$ cat src/rtl/pipe_hazard_ctrl.sv
// Central hazard controller for the 5-stage core: load-use stalls, taken-branch
// squashes in MEM, data-memory handshake with timeout, and stall/flush counters.
module pipe_hazard_ctrl #(
    parameter int CNT_W       = 32,
    parameter int MEM_TIMEOUT = 16
) (
    input  logic             CLK,
    input  logic             RESET_N,
    input  logic             MemRead_EX,
    input  logic [4:0]       wrin_EX,
    input  logic [4:0]       rs_ID,
    input  logic [4:0]       rt_ID,
    input  logic             uses_rt_ID,
    input  logic             Branch_MEM,
    input  logic             ZERO_MEM,
    input  logic             MemRead_MEM,
    input  logic             MemWrite_MEM,
    input  logic             mem_ready,
    output logic             mem_req,
    output logic             pipe_en,
    output logic             PCWrite,
    output logic             IF_ID_Write,
    output logic             PCSrc,
    output logic             IF_ID_Flush,
    output logic             ID_EX_Flush,
    output logic             EX_MEM_Flush,
    output logic             mem_err,
    output logic [CNT_W-1:0] stall_count,
    output logic [CNT_W-1:0] flush_count
);

    localparam int WC_W = $clog2(MEM_TIMEOUT + 1);

    typedef enum logic [1:0] {
        S_RUN      = 2'd0,
        S_MEM_WAIT = 2'd1,
        S_ERROR    = 2'd2
    } state_t;

    state_t          state, state_n;
    logic [WC_W-1:0] wcnt, wcnt_n;
    logic            memop, taken, lu;
    logic            waiting, lu_stall, stall_evt;

    assign memop = MemRead_MEM | MemWrite_MEM;
    assign taken = Branch_MEM & ZERO_MEM;
    assign lu    = MemRead_EX & (wrin_EX != 5'd0) &
                   ((wrin_EX == rs_ID) | (uses_rt_ID & (wrin_EX == rt_ID)));

    always_comb begin
        state_n      = state;
        wcnt_n       = wcnt;
        waiting      = 1'b0;
        lu_stall     = 1'b0;
        mem_req      = 1'b0;
        pipe_en      = 1'b0;
        PCWrite      = 1'b0;
        IF_ID_Write  = 1'b0;
        PCSrc        = 1'b0;
        IF_ID_Flush  = 1'b0;
        ID_EX_Flush  = 1'b0;
        EX_MEM_Flush = 1'b0;
        case (state)
            S_RUN, S_MEM_WAIT: begin
                mem_req = memop | (state == S_MEM_WAIT);
                waiting = (state == S_MEM_WAIT) ? !mem_ready : (memop & !mem_ready);
                if (waiting) begin
                    // Counter holds the number of frozen cycles so far, including this one
                    wcnt_n  = (state == S_RUN) ? WC_W'(1) : wcnt + 1'b1;
                    state_n = (wcnt_n == WC_W'(MEM_TIMEOUT)) ? S_ERROR : S_MEM_WAIT;
                end else begin
                    state_n = S_RUN;
                    wcnt_n  = '0;
                    pipe_en = 1'b1;
                    if (taken) begin
                        PCSrc        = 1'b1;
                        PCWrite      = 1'b1;
                        IF_ID_Write  = 1'b1;
                        IF_ID_Flush  = 1'b1;
                        ID_EX_Flush  = 1'b1;
                        EX_MEM_Flush = 1'b1;
                    end else if (lu) begin
                        ID_EX_Flush = 1'b1;
                        lu_stall    = 1'b1;
                    end else begin
                        PCWrite     = 1'b1;
                        IF_ID_Write = 1'b1;
                    end
                end
            end
            default: ;
        endcase
        // Reset forces every control line low regardless of state/inputs
        if (!RESET_N) begin
            lu_stall     = 1'b0;
            mem_req      = 1'b0;
            pipe_en      = 1'b0;
            PCWrite      = 1'b0;
            IF_ID_Write  = 1'b0;
            PCSrc        = 1'b0;
            IF_ID_Flush  = 1'b0;
            ID_EX_Flush  = 1'b0;
            EX_MEM_Flush = 1'b0;
        end
    end

    assign mem_err   = (state == S_ERROR);
    assign stall_evt = !pipe_en | lu_stall;

    always_ff @(posedge CLK or negedge RESET_N) begin
        if (!RESET_N) begin
            state       <= S_RUN;
            wcnt        <= '0;
            stall_count <= '0;
            flush_count <= '0;
        end else begin
            state <= state_n;
            wcnt  <= wcnt_n;
            if (stall_evt && (stall_count != {CNT_W{1'b1}}))
                stall_count <= stall_count + 1'b1;
            if (PCSrc && (flush_count != {CNT_W{1'b1}}))
                flush_count <= flush_count + 1'b1;
        end
    end

endmodule

$ cat config.mk
export PLATFORM = ihp-sg13g2
export DESIGN_NAME = pipe_hazard_ctrl
export DESIGN_NICKNAME = d
export VERILOG_FILES = /design/src/rtl/pipe_hazard_ctrl.sv
export SDC_FILE = /design/constraint.sdc
export NUM_CORES = 1
export LEC_CHECK = 0
export ABC_AREA = 1
export BUFFER_PORTS_ARGS = -buffer_cell sg13g2_buf_4
export CORE_AREA = 20 20 131 134
export DETAILED_ROUTE_END_ITERATION = 6
export DIE_AREA = 0 0 151 154
export PLACE_DENSITY_LB_ADDON = 0.12
export SYNTH_ARGS = -nofsm -noshare
export SYNTH_HDL_FRONTEND = slang
export SYNTH_SLANG_ARGS = --single-unit
$ cat constraint.sdc
create_clock -name CLK -period 2.6 [get_ports CLK]
set_input_delay 0.13 -clock CLK [delete_from_list [all_inputs] [get_ports CLK]]
set_output_delay 0.13 -clock CLK [all_outputs]
set_load 0.005 [all_outputs]
Word level (Yosys, flattened, before mapping)
Index checks and enable logic that the tools add are counted.
{ "word_totals": {"latchBits": 0, "reg_bits": 71, "output_inout_bits": 73, "n_memories": 0, "mem_bits_ro": 0, "ramBits": 0} }
{ "op_classes": {"shifts": 0, "n_mux": 28, "order_cmp": 0, "eq_ne": 7, "add_sub_neg": 3, "div": 0, "n_bitwise": 9, "n_reduce_logical": 7, "mul": 0} }
{ "op_table": {"columns": ["op", "count"], "rows": [
  ["adder 32 x 1 -> 32 bit, second input constant", 2],
  ["!= test 32 bit, second input constant", 2],
  ["two-way mux 1 bit", 24],
  ["== test 5 bit", 2],
  ["two-way mux 5 bit", 2],
  ["adder 5 x 1 -> 5 bit, second input constant", 1],
  ["bitwise AND 1 bit", 5],
  ["== test 5 bit, second input constant", 1],
  ["nonzero test 5 bit", 1],
  ["two-way mux 2 bit", 2],
  ["bitwise OR 1 bit", 4],
  ["== test 2 x 1 -> 1 bit, second input constant", 1],
  ["== test 2 bit, second input constant", 1],
  ["logical AND 1 bit", 2],
  ["logical NOT 1 bit", 2],
  ["logical NOT 2 bit", 1],
  ["OR reduction 2 bit", 1]
]} }

Logic depth before layout (Yosys ltp)
Gate-level depths: netlist of run 1.
{ "logic_depth": {"ltp_word": 11, "depth_mapped": 22, "ltp_nobuf": 21} }

Worst setup path after synthesis of run 1
OpenSTA, ideal clock, no wires.
{ "synth_timing": {"path_kind": "register to register", "startpoint": "reg flush_count[0]", "endpoint": "reg flush_count[15]", "t_required_ps": 2475, "period_less_slack_ps": 2097, "setup_time_ps": 125, "arrival_time_ps": 1972, "n_path_buf": 1, "stages_incl_launch_ff": 23, "slack_ps": 503, "cell_sequence": "dfrbpq_1 -> nand2_1 -> nor2_2 -> nand2_1 -> nor2b_1 -> nand2_1 -> nor2_2 -> nand2_2 -> nor3_2 -> nand3_1 -> nor3_2 -> nand3_1 -> nor3_1 -> inv_1 -> nor2_2 -> nand2_1 -> nor2_2 -> nand2_2 -> nand2_2 -> buf_4 -> nor2_1 -> nand2_1 -> xnor2_1"} }
{ "synth_via": {"elab_chain_len": 2, "word_cells_on_any_way": 3} }
{ "synth_rtl": {"columns": ["element", "line_no", "text"], "rows": [
  ["start: declaration", "29", "output logic [CNT_W-1:0] flush_count"],
  ["start signal: assignment", "122", "flush_count <= flush_count + 1'b1;"],
  ["parallel branches: the longest is 2 deep, another holds adder 32 x 1 -> 32 bit", null, null]
]} }
Several ways; the timed one is not identified.
A chain may end at the register's enable or synchronous reset.

Final worst setup path of run 1
{ "layout_timing": {"startpoint": "reg stall_count[0]", "endpoint": "reg stall_count[14]"} }
{ "layout_via": {"elab_chain_len": 2, "word_cells_on_any_way": 3} }
{ "layout_rtl": {"columns": ["element", "line_no", "text"], "rows": [
  ["start: declaration", "28", "output logic [CNT_W-1:0] stall_count,"],
  ["start signal: assignment", "120", "stall_count <= stall_count + 1'b1;"],
  ["parallel branches: the longest is 2 deep, another holds adder 32 x 1 -> 32 bit", null, null]
]} }
Several ways; the timed one is not identified.

==> results.cfg, run 1 <==
[timing]
final_report_setup_violation_count = 0
final_clock_skew_ns = 0.00585
worst_slew_margin_rel = 0.890
fanout_violations = 1
hold_slack_ns = 0.0633
tightest_slew_ns = 0.277
fmax_ghz = 0.393
finalWorstPathRequiredPeriod_ns = 2.54
post-route-period-util = 0.978
report.final.slew_viol_count = 0
setup_ws_ns = 0.0564
report.final.hold_viol_count = 0

[placed_design]
dp_wirelength_um = 9740
number_of_port_buffers = 96
place_ws_ns = 0.0893
gp_congestion = 0.521
placed_cell_area_um2 = 7880

[routing]
route.vias.total = 2933
initialDrtViolationCount = 125
vias_per_cell = 5.30
route.detailed.wl_per_inst_um = 22.5
route.metal4.wl_um = 157
drt_pass1_iterations = 4
drt-total-wl_um = 12500
wl_metal2_um = 7240
drc = 0
drtAntennaViolNets = 0
detailroute.wirelength.metal3_um = 5050

[pwr]
proportion_of_power_drawn_by_combinational_gates = 0.065
internal-power_w = 0.00208
net-switching-power_w = 0.000398
ir_drop_uv = 4080
clockPowerShare = 0.312
total_leakage_power_nw = 289
pwr-share-seq = 0.623
sw_frac_of_total = 0.160
power_density_nw_per_um2 = 289

[floorplanning]
top_level_ports = 97
die-width_um = 151
num_tap_cells = 0
placementRows = 29
initial_util = 0.531
dieArea_um2 = 23300
core_region_area_um2 = 12100
die_height_um = 154

[global_route]
grt_pass1_wl_um = 19300
number_of_global_route_vias_before_repair = 2956
antenna_found_initial = 0
grt_max_degree = 17
grt_overflow_total = 0
globalRouteTotalUtil = 0.0738

[finish]
layout.cell_area.non_filler_um2 = 8580
synthToLayoutAreaGrowth_pct = 33.5
layout.nets = 570
layout-drive-gt1-share = 0.260
antennaDiodeCount = 0

[setup_path]
kind_of_end_point_of_the_critical_path = register
crit-reg2reg-capture = stall_count[14]
max_fo_critical_path = 4
cp_slowest_stage_delay_ns = 0.20
cp-start-kind = register
critical-path-top-cell-by-count = sg13g2_buf_1
timing.critical_path.from = stall_count[0]
cp.arrival_ns = 2.76
slowest_stage = sg13g2_dfrbpq_2
criticalPathCategory = reg -> reg
r2r_start = stall_count[0]
r2r_cells = 27
r2r_setup_slack_ns = 0.06
timing.critical_path.required_ns = 2.81

[clocking]
clk_path_buf_depth = 2
h-tree-depth = 4
clock_sinks = 71
cts-buffers-inserted = 17
tritoncts = built
cts-root-buf = sg13g2_buf_4
worst_skew_pair.late_latency_ns = 0.33
clk_transition_reported_paths_ns = 0.03

[synth]
synth.lib_cells_used.distinct = 25
post_synth_instance_area_um2 = 6420
synthesis.nets = 414
ys.warnings.count = 1
netlist_instances = 390
synth-seq-area-share = 0.541
postSynthAreaPerCell_um2 = 16.5
post_synthesis_sequential_element_count = 71

[worst_hold_path]
min-delay-path-class = in -> reg
worst_hold_path.endpoint = wcnt[0]
timing.hold.worst.start = mem_ready
whs_path_depth = 4

[outcome]
run_status = complete, but fails checks
violations = max-fanout violations

[flow_run]
timing.max_cap.violations = 0
[synthesized netlist by cell type]
library cell | count | area, um2
sg13g2_buf_1 | 3 | 21.8
sg13g2_nand3b_1 | 2 | 25.4
sg13g2_buf_2 | 1 | 9.07
sg13g2_nand4_1 | 9 | 98.0
sg13g2_nor2b_1 | 10 | 90.7
sg13g2_nand2_1 | 63 | 457
sg13g2_inv_1 | 57 | 310
sg13g2_nor3_2 | 5 | 81.6
sg13g2_dfrbpq_1 | 71 | 3480
sg13g2_buf_4 | 3 | 43.5
sg13g2_nand2b_1 | 5 | 45.4
sg13g2_o21ai_1 | 12 | 109
sg13g2_nor4_1 | 1 | 10.9
sg13g2_nor3_1 | 18 | 163
sg13g2_nand3_1 | 12 | 109
sg13g2_xor2_1 | 9 | 131
sg13g2_a21oi_2 | 1 | 14.5
sg13g2_nand2_2 | 5 | 54.4
sg13g2_a221oi_1 | 1 | 14.5
sg13g2_nor2_2 | 5 | 54.4
sg13g2_xnor2_1 | 47 | 682
sg13g2_and3_1 | 4 | 50.8
sg13g2_a21oi_1 | 17 | 154
sg13g2_nor2_1 | 28 | 203
sg13g2_nor2b_2 | 1 | 12.7
[state kept, by name, indices dropped and copies added (netlist names)]
register,flops
state,2
stall_count,32
wcnt,5
flush_count,32
[how the worst max path moves through the flow]
| stage | depth (start not counted) | to | slack (ns) |
|---|---|---|---|
| 4_1_cts | 18 | stall_count[1] | 0.07 |
| 6_report | 27 | stall_count[14] | 0.06 |
| 3_5_place_dp | 18 | stall_count[1] | 0.09 |
| 2_1_floorplan | 22 | flush_count[15] | 0.50 |
| 3_3_place_gp | 18 | stall_count[7] | 0.22 |
| 5_1_grt | 27 | stall_count[14] | -0.15 |
[layout make-up]
| type | instances | area, um2 |
|---|---|---|
| Clock buffer | 17 | 392 |
| Clock inverter | 9 | 49.0 |
| Fill cell | 535 | 3520 |
| Inverter | 57 | 312 |
| Multi-Input combinational cell | 255 | 2580 |
| Sequential cell | 71 | 3480 |
| Timing Repair Buffer | 144 | 1760 |
[cells by family (layout without fill, tap and decap cells)]
logic type,Yosys count,count (layout),share of synthesized area
DFF,71,71,0.541
AOI/OAI and AO/OA,31,31,0.0455
and+or+nand+nor,168,168,0.227
xor gates and xnor gates,56,56,0.127
buffers and inverters,64,227,0.0599
[layer usage]
metal   track usage  vias up  share of wire
Metal1            -     1606              -
Metal2        0.192     1305           0.58
Metal3        0.110       22           0.41
Metal4      0.00117        0          0.013
Metal5            0        -              0
[worst max-delay path: cells and delay by family (launching register included)]
kind / cells / cell delay, ns
flip-flops: 1 / 0.20
XOR/XNOR: 1 / 0.10
AND/OR/NAND/NOR: 7 / 0.78
buffers and inverters: 19 / 1.34
[metrics by stage]
| step | setup TNS (ns) | utilization | power [W] | instances |
|---|---|---|---|---|
| finish | 0 | 0.709 | 0.00248 | 553 |
| CTS | 0 | 0.688 | 0.00249 | 524 |
| global placement | 0 | 0.651 | 0.00171 | 498 |
| floorplan | 0 | - | 0.00160 | 390 |
| global route | -1.11 | 0.709 | 0.00255 | 553 |
| detailed placement | 0 | 0.651 | 0.00172 | 498 |
[power groups by stage]
stage	clock network, W	logic, W	registers, W
global placement	0	0.000158	0.00155
CTS	0.000787	0.000161	0.00154
global route	0.000828	0.000177	0.00155
detailed placement	0	0.000159	0.00156
floorplan	0	0.0000514	0.00155
finish	0.000773	0.000160	0.00155
[cell usage in the layout, fill, tap and decap left out]
master / instances
sg13g2_inv_1: 65
sg13g2_buf_2: 4
sg13g2_buf_4: 99
sg13g2_nor4_1: 1
sg13g2_xnor2_1: 47
sg13g2_nor2b_2: 1
sg13g2_inv_2: 1
sg13g2_nor2_1: 27
sg13g2_buf_8: 16
sg13g2_nand3b_1: 2
sg13g2_nor2b_1: 10
sg13g2_nand2_1: 61
sg13g2_nand2_2: 7
sg13g2_a221oi_1: 1
sg13g2_dfrbpq_1: 68
sg13g2_o21ai_1: 12
sg13g2_nand4_1: 9
sg13g2_and3_1: 4
sg13g2_nand3_1: 12
sg13g2_nor2_2: 6
sg13g2_buf_1: 42
sg13g2_dfrbpq_2: 3
sg13g2_a21oi_2: 1
sg13g2_xor2_1: 9
sg13g2_a21oi_1: 17
sg13g2_nor3_1: 17
sg13g2_nand2b_1: 5
sg13g2_nor3_2: 6
[what timing repair did]
| action | in CTS | in global routing |
|---|---|---|
| setup buffers | 0 | 31 |
| setup endpoints to repair | 0 | 41 |
| hold buffers | 0 | 0 |
| gates resized for setup | 0 | 15 |
Note: power is estimated with default switching activity, not from simulation.
==> inputs of run 2 (changes only) <==
--- a/config.mk
+++ b/config.mk
@@ -10,6 +10,7 @@
 export CORE_AREA = 20 20 131 134
 export DETAILED_ROUTE_END_ITERATION = 6
 export DIE_AREA = 0 0 151 154
+export GPL_TIMING_DRIVEN = 0
 export PLACE_DENSITY_LB_ADDON = 0.12
 export SYNTH_ARGS = -nofsm -noshare
 export SYNTH_HDL_FRONTEND = slang
==> results.cfg, run 2 (synthesis gave the netlist of run 1 again) <==
[outcome]
run_status = complete, but fails checks
violations = max-fanout violations

[setup_path]
timing.critical_path.from = stall_count[1]
criticalPathCategory = reg -> reg
cp_slowest_stage_delay_ns = 0.24
r2r_start = stall_count[1]
timing.critical_path.required_ns = 2.81
cp.arrival_ns = 2.72
max_fo_critical_path = 4
r2r_cells = 18
critical_path.top_delay_family = simple AND/OR/NAND/NOR gates
slowest_stage = sg13g2_nand4_1
cp-start-kind = register
worstPathBufferInverterCount = 4
crit-reg2reg-capture = stall_count[28]
timing.critical_path.cells = nand2_2 -> nor3_2 -> nand4_1 -> buf_2 -> nor3_2 -> nand4_1 -> buf_1 -> nor3_2 -> buf_2 -> nand4_1 -> nor3_2 -> nand4_1 -> nor3_1 -> nand3_1 -> buf_1 -> nor2_2 -> nor2b_1 -> a21oi_1
kind_of_end_point_of_the_critical_path = register
r2r_setup_slack_ns = 0.09

[routing]
vias_per_cell = 5.38
route.vias.total = 3085
wl_metal2_um = 7910
detailroute.wirelength.metal3_um = 5280
route.metal4.wl_um = 317
route.detailed.wl_per_inst_um = 23.6
drt-total-wl_um = 13500
drt_pass1_iterations = 4
drc = 0
initialDrtViolationCount = 193
drtAntennaViolNets = 0

[finish]
final_cell_count_without_fillers = 573
synthToLayoutAreaGrowth_pct = 36.5
layout.nets = 590
antennaDiodeCount = 0
final_common_cell = sg13g2_buf_4
highest_count_cells_in_the_layout_ignoring_fill_and_taps = 102 x sg13g2_buf_4, 66 x sg13g2_inv_1, 66 x sg13g2_dfrbpq_1
nFillCells = 559
layout.cell_area.non_filler_um2 = 8770
multiInputGateArea_um2 = 2600
largest_registers = flush_count: 32 flops, stall_count: 32 flops, wcnt: 5 flops
sequential_cell_area_um2 = 3490
layout-drive-gt1-share = 0.267

[timing]
setup_repair_after_global_routing_missed_its_margin = true
post-route-period-util = 0.964
worst_slew_margin_rel = 0.880
report.final.hold_viol_count = 0
finalWorstPathRequiredPeriod_ns = 2.51
setup_ws_ns = 0.0930
report.final.slew_viol_count = 0
fanout_violations = 1
setup_tns_ns = 0
final_report_setup_violation_count = 0
final_clock_skew_ns = 0.00389
tightest_slew_ns = 0.300
fmax_ghz = 0.399

[floorplanning]
die-width_um = 151
placementRows = 29
top_level_ports = 97
die_height_um = 154
dieArea_um2 = 23300
core_region_area_um2 = 12100
num_tap_cells = 0
initial_util = 0.531

[global_route]
antenna_found_initial = 0
globalRouteTotalUtil = 0.0822
grt_max_degree = 17
number_of_global_route_vias_before_repair = 3180
grt_overflow_total = 0
grt_pass1_wl_um = 21100

[clocking]
clk_path_buf_depth = 2
worst_skew_pair.late_latency_ns = 0.33
cts-buffers-inserted = 17
tritoncts = built
cts-root-buf = sg13g2_buf_4
clk_transition_reported_paths_ns = 0.03
h-tree-depth = 4
hold_buffers = 0
clock_sinks = 71

[placed_design]
gp_congestion = 0.502
dp.cells = 504
place_ws_ns = -0.256
dp_wirelength_um = 10100
number_of_port_buffers = 96
placed_cell_area_um2 = 7950

[pwr]
power_density_nw_per_um2 = 283
overall_power_of_the_completed_layout_w = 0.00249
ir_drop_uv = 4570
total_leakage_power_nw = 274

[flow_run]
timing.max_cap.violations = 0

[worst_hold_path]
timing.hold.worst.start = mem_ready
whs_path_depth = 4
worst_hold_path.endpoint = wcnt[0]
min-delay-path-class = in -> reg
==> run 2: cell count changes in the layout (fill, tap and decap cells not counted), moves of 2 or more <==
cell	before	now
sg13g2_buf_1	42	58
sg13g2_buf_4	99	102
sg13g2_dfrbpq_1	68	66
sg13g2_dfrbpq_2	3	5
sg13g2_nor2_1	27	25
sg13g2_nor2_2	6	8
==> run 2: power by group <==
part | total, W | internal (W) | switching, W
Combinational | 0.000163 | 0.0000973 | 0.0000661
Sequential | 0.00155 | 0.00151 | 0.0000338
Clock | 0.000777 | 0.000474 | 0.000303
Total | 0.00249 | 0.00208 | 0.000403
==> run 2: layout make-up <==
cell class	instances	share of cell area
flip-flops and latches	71	0.398
multi-input cells	255	0.296
repair buffers	157	0.212
clock buffers	17	0.0447
inverters	57	0.0354
plain buffers	7	0.00848
clock inverters	9	0.00559
==> run 2: worst register-to-register path: cells and delay by family, from the launching register on <==
kind | cells | stage delay, ns
flip-flops | 1 | 0.20
buffers and inverters | 4 | 0.45
AO/OA/AOI/OAI | 1 | 0.04
AND/OR/NAND/NOR | 13 | 1.69
==> run 2: timing repair <==
| action | 4_1_cts | 5_1_grt |
|---|---|---|
| setup buffers | 28 | 21 |
| hold endpoints to repair | 0 | 0 |
| setup endpoints to repair | 33 | 53 |
| pin swaps | 5 | 16 |
| gates resized for setup | 2 | 18 |
==> run 2: metal layers <==
metal | share of wire | vias to the layer above | track usage
Metal5 | 0 | - | 0
Metal4 | 0.023 | 0 | 0
Metal3 | 0.39 | 65 | 0.118
Metal2 | 0.59 | 1375 | 0.221
Metal1 | - | 1645 | -
==> run 2: worst max-delay path by stage <==
| stage | depth (start not counted) | endpoint | slack [ns] |
|---|---|---|---|
| 2_1_floorplan | 22 | flush_count[15] | 0.50 |
| 3_3_place_gp | 18 | stall_count[29] | 0.1 |
| 3_5_place_dp | 17 | stall_count[24] | -0.26 |
| 4_1_cts | 31 | stall_count[14] | 0.008 |
| 5_1_grt | 18 | stall_count[30] | -0.09 |
| 6_report | 18 | stall_count[28] | 0.09 |
==> run 2: metrics by stage <==
step,utilization,hold slack (ns)
final,0.725,0.0547
after CTS,0.710,0.0333
after detailed placement,0.657,0.284
after global placement,0.646,0.277
after floorplan,-,0.227
after global routing,0.725,0.0589
==> inputs of run 3 (changes only) <==
--- a/config.mk
+++ b/config.mk
@@ -7,11 +7,12 @@
 export LEC_CHECK = 0
 export ABC_AREA = 1
 export BUFFER_PORTS_ARGS = -buffer_cell sg13g2_buf_4
-export CORE_AREA = 20 20 131 134
+export CORE_AREA = 20 20 148 151
 export DETAILED_ROUTE_END_ITERATION = 6
-export DIE_AREA = 0 0 151 154
+export DIE_AREA = 0 0 168 171
 export GPL_TIMING_DRIVEN = 0
 export PLACE_DENSITY_LB_ADDON = 0.12
+export RECOVER_POWER = 50
 export SYNTH_ARGS = -nofsm -noshare
 export SYNTH_HDL_FRONTEND = slang
 export SYNTH_SLANG_ARGS = --single-unit
==> results.cfg, run 3 (synthesis gave the netlist of run 1 again) <==
[timing]
setup_ws_ns = 0.111
tightest_slew_ns = 0.281
setup_repair_after_global_routing_missed_its_margin = true
report.final.slew_viol_count = 0
post-route-period-util = 0.957
final_report_setup_violation_count = 0
report.final.hold_viol_count = 0
fmax_ghz = 0.402
finalWorstPathRequiredPeriod_ns = 2.49
worst_slew_margin_rel = 0.888
fanout_violations = 1
final_clock_skew_ns = 0.00376

[floorplanning]
initial_util = 0.403
top_level_ports = 97
num_tap_cells = 0
dieArea_um2 = 28700
die_height_um = 171
core_region_area_um2 = 15900
placementRows = 33
die-width_um = 168

[outcome]
run_status = complete, but fails checks
violations = max-fanout violations

[routing]
drt-total-wl_um = 13200
detailroute.wirelength.metal3_um = 5650
drc = 0
vias_per_cell = 5.23
route.detailed.wl_per_inst_um = 23.2
drt_pass1_iterations = 4
drtAntennaViolNets = 0
route.metal4.wl_um = 109
wl_metal2_um = 7470
initialDrtViolationCount = 97
route.vias.total = 2977

[placed_design]
dp.cells = 503
dp_wirelength_um = 10100
number_of_port_buffers = 96
placed_cell_area_um2 = 7940
gp_congestion = 0.513
place_ws_ns = -0.139

[worst_hold_path]
min-delay-path-class = in -> reg

[setup_path]
cp.arrival_ns = 2.69
slowest_stage = sg13g2_dfrbpq_2
timing.critical_path.required_ns = 2.81
timing.critical_path.cells = nand2_2 -> nor3_2 -> nand4_1 -> buf_2 -> nor3_2 -> nand4_1 -> buf_2 -> nor3_2 -> nand3_1 -> nor2b_2 -> nand2_2 -> nor2_2 -> nand3_1 -> nor2_2 -> nand3_1 -> nor2_2 -> a21oi_2 -> buf_8 -> buf_16 -> nand2_1 -> xnor2_1
kind_of_end_point_of_the_critical_path = register
cp_slowest_stage_delay_ns = 0.21
criticalPathCategory = reg -> reg
r2r_setup_slack_ns = 0.11
cp-start-kind = register
critical_path.top_delay_family = simple AND/OR/NAND/NOR gates
max_fo_critical_path = 8
worstPathBufferInverterCount = 4

[finish]
nFillCells = 867
highest_count_cells_in_the_layout_ignoring_fill_and_taps = 95 x sg13g2_buf_4, 66 x sg13g2_dfrbpq_1, 65 x sg13g2_inv_1
layout.nets = 586
largest_registers = flush_count: 32 flops, stall_count: 32 flops, wcnt: 5 flops
layout.cell_area.non_filler_um2 = 8950
antennaDiodeCount = 0
final_common_cell = sg13g2_buf_4
multiInputGateArea_um2 = 2680
final_cell_count_without_fillers = 569
synthToLayoutAreaGrowth_pct = 39.3
layout-drive-gt1-share = 0.306
sequential_cell_area_um2 = 3490

[global_route]
grt_pass1_wl_um = 20100
number_of_global_route_vias_before_repair = 3027
grt_max_degree = 17
globalRouteTotalUtil = 0.0638
antenna_found_initial = 0
grt_overflow_total = 0

[clocking]
tritoncts = built
clock_sinks = 71
clk_transition_reported_paths_ns = 0.03
clk_path_buf_depth = 2
h-tree-depth = 4
worst_skew_pair.late_latency_ns = 0.33
cts-root-buf = sg13g2_buf_4
cts-buffers-inserted = 17
hold_buffers = 0

[pwr]
overall_power_of_the_completed_layout_w = 0.00250
total_leakage_power_nw = 501
ir_drop_uv = 4450
power_density_nw_per_um2 = 279

[flow_run]
timing.max_cap.violations = 0
[run 3: cell types whose count changed in the layout (fill, tap and decap cells not counted), sizes merged]
cell         before  now
dlygate4sd2       0    3
buf             181  174
[run 3: timing repair]
item / 4_1_cts / 5_1_grt
endpoints found under the setup margin: 34 / 52
resized for setup: 1 / 53
setup buffers: 7 / 34
pin swaps: 4 / 19
[run 3: through the flow]
step                 util  hold WS [ns]  setup TNS [ns]
detailed placement  0.499         0.283           -3.24
global route        0.562        0.0459           -1.84
floorplan               -         0.227               0
finish              0.562        0.0529               0
global placement    0.491         0.282               0
CTS                 0.530        0.0353               0
[run 3: cell type report]
cell class	count	share of cell area
flip-flops and latches	71	0.390
multi-input cells	255	0.299
repair buffers	153	0.217
clock buffers	17	0.0438
inverters	57	0.0349
plain buffers	7	0.0103
clock inverters	9	0.00547
[run 3: final timing paths]
| path | start | to | depth (start not counted) |
|---|---|---|---|
| hold / removal | mem_ready | wcnt[0] | 4 |
| min in group asynchronous | RESET_N | stall_count[27] | 2 |
| setup reg to reg | stall_count[0] | stall_count[18] | 21 |
| setup / recovery | stall_count[0] | stall_count[18] | 21 |
| max in group asynchronous | RESET_N | flush_count[18] | 4 |
| hold reg to reg | stall_count[2] | stall_count[2] | 1 |
[run 3: routing by layer]
metal / share of wire / GRT usage / up-vias
Metal1: - / - / 1637
Metal3: 0.43 / 0.0968 / 10
Metal5: 0 / 0 / -
Metal2: 0.56 / 0.168 / 1330
Metal4: 0.0082 / 0 / 0
[run 3: tightest hold or removal path, cell delays in order]
cell and delay, ns:
sg13g2_buf_4 0.07, sg13g2_nor2_1 0.06, sg13g2_inv_1 0.04, sg13g2_a21oi_1 0.05
[run 3: power breakdown]
| part | switching [W] | internal (W) |
|---|---|---|
| clock | 0.000311 | 0.000473 |
| sequential | 0.0000342 | 0.00151 |
| combinational | 0.0000698 | 0.000101 |
| total | 0.000415 | 0.00209 |
